File: config.mk
export PLATFORM = ihp-sg13g2
export DESIGN_NAME = axis_bram_packet_writer
export DESIGN_NICKNAME = d
export VERILOG_FILES = /design/src/rtl/axis_bram_pkg.sv /design/src/rtl/axis_bram_packet_writer.sv
export SDC_FILE = /design/constraint.sdc
export NUM_CORES = 1
export LEC_CHECK = 0
export BUFFER_PORTS_ARGS = -buffer_cell sg13g2_buf_4
export CAP_MARGIN = 20
export CORE_AREA = 30 30 374 377
export DETAILED_ROUTE_END_ITERATION = 16
export DIE_AREA = 0 0 404 407
export GPL_TIMING_DRIVEN = 0
export PLACE_DENSITY = 0.66
export SYNTH_ARGS = -nofsm -noshare
export SYNTH_HDL_FRONTEND = slang
export SYNTH_SLANG_ARGS = --single-unit
File: constraint.sdc
create_clock -name axis_clk -period 1.75 [get_ports axis_clk]
set_input_delay 0.4375 -clock axis_clk [delete_from_list [all_inputs] [get_ports axis_clk]]
set_output_delay 0.4375 -clock axis_clk [all_outputs]
set_load 0.005 [all_outputs]
File: src/rtl/axis_bram_pkg.sv
// Shared types and sizing helpers for the stream-to-BRAM packet writer.
package axis_bram_pkg;

   typedef enum logic [1:0] {
      S_IDLE,
      S_DATA,
      S_DRAIN,
      S_DONE
   } state_t;

   // One extra bit so a full memory's worth of beats is representable.
   localparam int BEAT_CNT_EXTRA_BITS = 1;

   function automatic int beat_cnt_width(input int addr_width);
      return addr_width + BEAT_CNT_EXTRA_BITS;
   endfunction

endpackage

File: src/rtl/axis_bram_packet_writer.sv
// AXI4-Stream slave that writes one armed packet into a BRAM write port with
// per-byte enables, end-of-memory stop/wrap handling and a completion report.
module axis_bram_packet_writer
   import axis_bram_pkg::*;
#(
   parameter int DATA_WIDTH = 512,
   parameter int KEEP_WIDTH = DATA_WIDTH / 8,
   parameter int ADDR_WIDTH = 10,
   parameter int MEM_DEPTH  = 1024,
   parameter int WRAP_MODE  = 0
) (
   input  logic                  axis_clk,
   input  logic                  reset_n,
   input  logic                  start,
   input  logic [ADDR_WIDTH-1:0] base_addr,
   input  logic                  t_valid,
   output logic                  t_ready,
   input  logic [DATA_WIDTH-1:0] t_data,
   input  logic [KEEP_WIDTH-1:0] t_keep,
   input  logic                  t_last,
   output logic                  bram_ena,
   output logic [KEEP_WIDTH-1:0] bram_wena,
   output logic [ADDR_WIDTH-1:0] bram_address,
   output logic [DATA_WIDTH-1:0] bram_data,
   output logic                  pkt_done,
   output logic [ADDR_WIDTH:0]   pkt_beats,
   output logic                  overflow,
   output logic                  busy
);

   localparam int CNT_W = beat_cnt_width(ADDR_WIDTH);
   localparam logic [ADDR_WIDTH-1:0] LAST_ADDR = ADDR_WIDTH'(MEM_DEPTH - 1);
   localparam logic [CNT_W-1:0]      DEPTH_CNT = CNT_W'(MEM_DEPTH);

   state_t                  state_reg;
   logic [ADDR_WIDTH-1:0]   wr_ptr_reg;
   logic [CNT_W-1:0]        beat_cnt_reg;
   logic                    t_ready_reg;
   logic                    bram_ena_reg;
   logic [KEEP_WIDTH-1:0]   bram_wena_reg;
   logic [ADDR_WIDTH-1:0]   bram_address_reg;
   logic [DATA_WIDTH-1:0]   bram_data_reg;
   logic                    pkt_done_reg;
   logic [CNT_W-1:0]        pkt_beats_reg;
   logic                    overflow_reg;

   logic [DATA_WIDTH-1:0]   masked_data;
   logic                    accept;
   logic                    has_bytes;
   logic                    at_end;
   logic                    cnt_sat;
   logic                    base_in_range;
   logic [ADDR_WIDTH-1:0]   wr_ptr_next;
   logic [CNT_W-1:0]        beat_cnt_next;

   generate
      for (genvar gi = 0; gi < KEEP_WIDTH; gi++) begin : g_lane
         assign masked_data[8*gi +: 8] = t_keep[gi] ? t_data[8*gi +: 8] : 8'h00;
      end
   endgenerate

   assign accept        = t_valid && t_ready_reg;
   assign has_bytes     = |t_keep;
   assign at_end        = (wr_ptr_reg == LAST_ADDR);
   assign cnt_sat       = (beat_cnt_reg == DEPTH_CNT);
   assign base_in_range = ({1'b0, base_addr} < DEPTH_CNT);
   // Pointer wraps at MEM_DEPTH, which need not be a power of two.
   assign wr_ptr_next   = at_end ? '0 : wr_ptr_reg + ADDR_WIDTH'(1);
   assign beat_cnt_next = cnt_sat ? beat_cnt_reg : beat_cnt_reg + CNT_W'(1);

   always_ff @(posedge axis_clk or negedge reset_n) begin
      if (!reset_n) begin
         state_reg        <= S_IDLE;
         wr_ptr_reg       <= '0;
         beat_cnt_reg     <= '0;
         t_ready_reg      <= 1'b0;
         bram_ena_reg     <= 1'b0;
         bram_wena_reg    <= '0;
         bram_address_reg <= '0;
         bram_data_reg    <= '0;
         pkt_done_reg     <= 1'b0;
         pkt_beats_reg    <= '0;
         overflow_reg     <= 1'b0;
      end else begin
         bram_ena_reg  <= 1'b0;
         bram_wena_reg <= '0;
         pkt_done_reg  <= 1'b0;
         case (state_reg)
            S_IDLE: begin
               if (start) begin
                  wr_ptr_reg    <= base_in_range ? base_addr : '0;
                  beat_cnt_reg  <= '0;
                  overflow_reg  <= 1'b0;
                  pkt_beats_reg <= '0;
                  t_ready_reg   <= 1'b1;
                  state_reg     <= S_DATA;
               end
            end
            S_DATA: begin
               if (accept) begin
                  if (has_bytes) begin
                     bram_ena_reg     <= 1'b1;
                     bram_wena_reg    <= t_keep;
                     bram_address_reg <= wr_ptr_reg;
                     bram_data_reg    <= masked_data;
                     wr_ptr_reg       <= wr_ptr_next;
                     beat_cnt_reg     <= beat_cnt_next;
                     if (cnt_sat) begin
                        overflow_reg <= 1'b1;
                     end
                  end
                  if (t_last) begin
                     pkt_beats_reg <= has_bytes ? beat_cnt_next : beat_cnt_reg;
                     pkt_done_reg  <= 1'b1;
                     t_ready_reg   <= 1'b0;
                     state_reg     <= S_DONE;
                  end else if (has_bytes && at_end && (WRAP_MODE == 0)) begin
                     overflow_reg <= 1'b1;
                     state_reg    <= S_DRAIN;
                  end
               end
            end
            S_DRAIN: begin
               if (accept && t_last) begin
                  pkt_beats_reg <= beat_cnt_reg;
                  pkt_done_reg  <= 1'b1;
                  t_ready_reg   <= 1'b0;
                  state_reg     <= S_DONE;
               end
            end
            S_DONE: begin
               state_reg <= S_IDLE;
            end
            default: begin
               t_ready_reg <= 1'b0;
               state_reg   <= S_IDLE;
            end
         endcase
      end
   end

   assign t_ready      = t_ready_reg;
   assign bram_ena     = bram_ena_reg;
   assign bram_wena    = bram_wena_reg;
   assign bram_address = bram_address_reg;
   assign bram_data    = bram_data_reg;
   assign pkt_done     = pkt_done_reg;
   assign pkt_beats    = pkt_beats_reg;
   assign overflow     = overflow_reg;
   assign busy         = (state_reg != S_IDLE);

endmodule

==> flow_summary_export.csv <==
group,metric,value,unit
final_layout,final.fill_count,5581,
yosys,yosys_warnings,1,
cts,holdBufCountCts,0,
critical_path,worstPathMaxFanout,8,
yosys,ys_seq_area_frac,0.689,
critical_path,crit_chain,"buf_16 > nor4_2 > nand4_1 > buf_2 > or4_1 > nand2_2 > buf_8 > buf_16 > buf_1 > buf_16 > buf_1 > buf_4 > buf_8 > a22oi_1 > inv_1",
power,peakVddDrop,17.5,mV
placed_design,io_buffers,1192,
floorplan,initial_core_util,0.376,
route,metal4_length,8200,um
critical_path,endpoint_kind,"register",
yosys,synthMostInstantiatedCell,"dfrbpq_1",
route,drt_iter0_drc,1768,
critical_path,critPathBufInv,10,
floorplan,die_w,404,um
yosys,synth_area_per_cell,20.9,um^2
route,viasPerCell,6.24,
power,powerDensity,790,nW/um^2
global_routing,grt_overflow,0,
timing,slew_violations,0,
yosys,synth_area_leaders,"dfrbpq_1, a22oi_1, inv_1",
yosys,ys_ff_latch,624,
cts,cts_max_level,4,
yosys,synth_cell_type_count,32,
route,wl_per_cell,51.5,um
route,drtAntennaViolNets,0,
critical_path,max_stage_delay,0.38,ns
final_layout,stdcell_area,72800,um^2
final_layout,areaGrowthSynthToFinish,63.9,%
floorplan,dieArea,164000,um^2
floorplan,core_area,118000,um^2
route,drc,0,
timing,holdWs,0.257,ns
power,p_leak,3650,nW
floorplan,num_rows,91,
timing,period_needed,1.96,ns
placed_design,dp.final_hpwl,165000,um
status,status,"complete, but fails checks",
cts,clkSinkCount,624,
floorplan,dieHeight,407,um
timing,relSlewSlack,0.800,
yosys,synth_top_area_frac,0.689,
cts,clkTransAtPathRegs,0.02,ns
route,vias,23300,
critical_path,worstPathArrival,2.20,ns
final_layout,largest_reg_flops,512,
timing,drv_fanout,1,
cts,cts_tree,"done",
global_routing,grt_start_max_net_pins,17,
timing,fmax,510,MHz
route,wl,192000,um
flow_run,drv_cap,0,
critical_path,critPathSlowestCell,"nor4_2",
yosys,synthCells,2124,
status,violations,"fanout limit, setup timing",
floorplan,nWellTaps,0,
final_layout,nNetsFinal,4322,
critical_path,cp-start-kind,"primary input",
global_routing,grt_first_pass_wirelength,250000,um
yosys,synth.cell_area,44400,um^2
critical_path,critical_path_required,1.99,ns
final_layout,drive_gt1_frac,0.415,
yosys,yosysTopAreaCell,"dfrbpq_1",
route,firstDrtPassIters,4,
yosys,synth_nets,2715,
timing,clock_skew,0.0283,ns
cts,clk_latency,0.36,ns
timing,report.final.hold_viol_count,0,
timing,tightest_slew,0.500,ns
timing,rsz0062_at_grt,"yes",
worst_hold_path,hp-class,"in -> reg",
cts,cts-root-buf,"buf_16",
route,metal2_length,96700,um
floorplan,io_pins,1193,
placed_design,placed_area,63600,um^2
timing,fin_tns_setup,-43.17,ns
timing,finalSetupViolCount,518,
route,dr_wl_metal3,87300,um
global_routing,grt_usage,0.146,
cts,numCtsBuffers,95,
yosys,synthTopCellsByCount,"dfrbpq_1, a22oi_1, inv_1, buf_1, and2_1",
global_routing,grt_pass1_vias,23400,
critical_path,crit_type,"in -> reg",
cts,clk_path_buf_depth,3,
timing,post-route-period-util,1.12,
global_routing,antenna_found_initial,3,
timing,fin_ws,-0.209,ns
critical_path,cp_common_cell,"buf_16",
yosys,ys.flop_type,"dfrbpq_1",
critical_path,crit_family,"buffers and inverters",
placed_design,place.gp.congestion,0.664,
cells in the final DEF, fill, tap and decap left out, drive strengths merged, types with 3 or more instances in the layout:
cell type,count
mux2,10
and2,67
nor3,6
nand2b,14
a22oi,531
buf,1762
dfrbpq,624
nand3,15
nand2,21
nand4,15
nor4,22
xnor2,6
or2,7
inv,526
nor2,17
and4,3
o21ai,42
a21oi,29
a21o,6
report_power, final:
group | switching [mW] | total [mW] | internal, mW
Sequential | 1.84 | 27.6 | 25.8
Clock | 4.39 | 12.4 | 8.05
Combinational | 7.41 | 17.4 | 9.99
Total | 13.6 | 57.4 | 43.8
worst min-delay path, stage by stage:
cell     delay (ns)
buf_4          0.06
a22oi_1        0.06
inv_1          0.03
cell type report:
cell class / instances / area (um^2) / area share
diodes: 1 / 5.44 / 0.0000748
plain buffers: 143 / 2940 / 0.0404
repair buffers: 1522 / 23200 / 0.319
multi-input cells: 819 / 8780 / 0.121
clock buffers: 97 / 4400 / 0.0605
flip-flops and latches: 624 / 30600 / 0.420
inverters: 526 / 2860 / 0.0394
routing by layer:
layer,vias up,GRT usage,part of all wire
Metal5,-,0,0.00034
Metal4,7,0.00412,0.043
Metal3,762,0.240,0.45
Metal2,11600,0.352,0.50
Metal1,10900,-,-
through the flow:
step | std cells | power (mW) | setup slack (ns) | utilization
2_1_floorplan | 2124 | 31.8 | 0.158 | -
3_3_place_gp | 3316 | 41.4 | -3.23 | 0.522
3_5_place_dp | 3579 | 42.0 | -1.91 | 0.538
4_1_cts | 3710 | 56.5 | -0.166 | 0.604
5_1_grt | 3732 | 59.4 | -0.226 | 0.615
6_report | 3732 | 57.4 | -0.209 | 0.615
repair_timing:
item                       in CTS  in global routing
hold endpoints to repair        0                  0
resized for setup             348                 92
setup buffers                  37                 36
pin swaps                     235                137
setup endpoints to repair     592                571
logic make-up after synthesis:
logic type | share of synthesized area
simple gates | 0.0437
flops | 0.689
xor+xnor | 0.00229
buf+inv | 0.115
mux | 0.00409
compound gates | 0.146
path summary, 6_finish.rpt:
check / from / to / slack, ns / depth (start not counted)
max reg2reg: state_reg[1] / bram_data[428] / 0.10 / 12
min in group asynchronous: reset_n / bram_data[232] / 0.98 / 3
min: t_data[505] / bram_data[505] / 0.26 / 3
max: t_keep[4] / bram_data[489] / -0.21 / 15
min reg2reg: bram_address[0] / bram_address[0] / 0.30 / 2
max in group asynchronous: reset_n / bram_data[203] / 0.02 / 6
No activity file was read; power rests on OpenSTA's default activity.
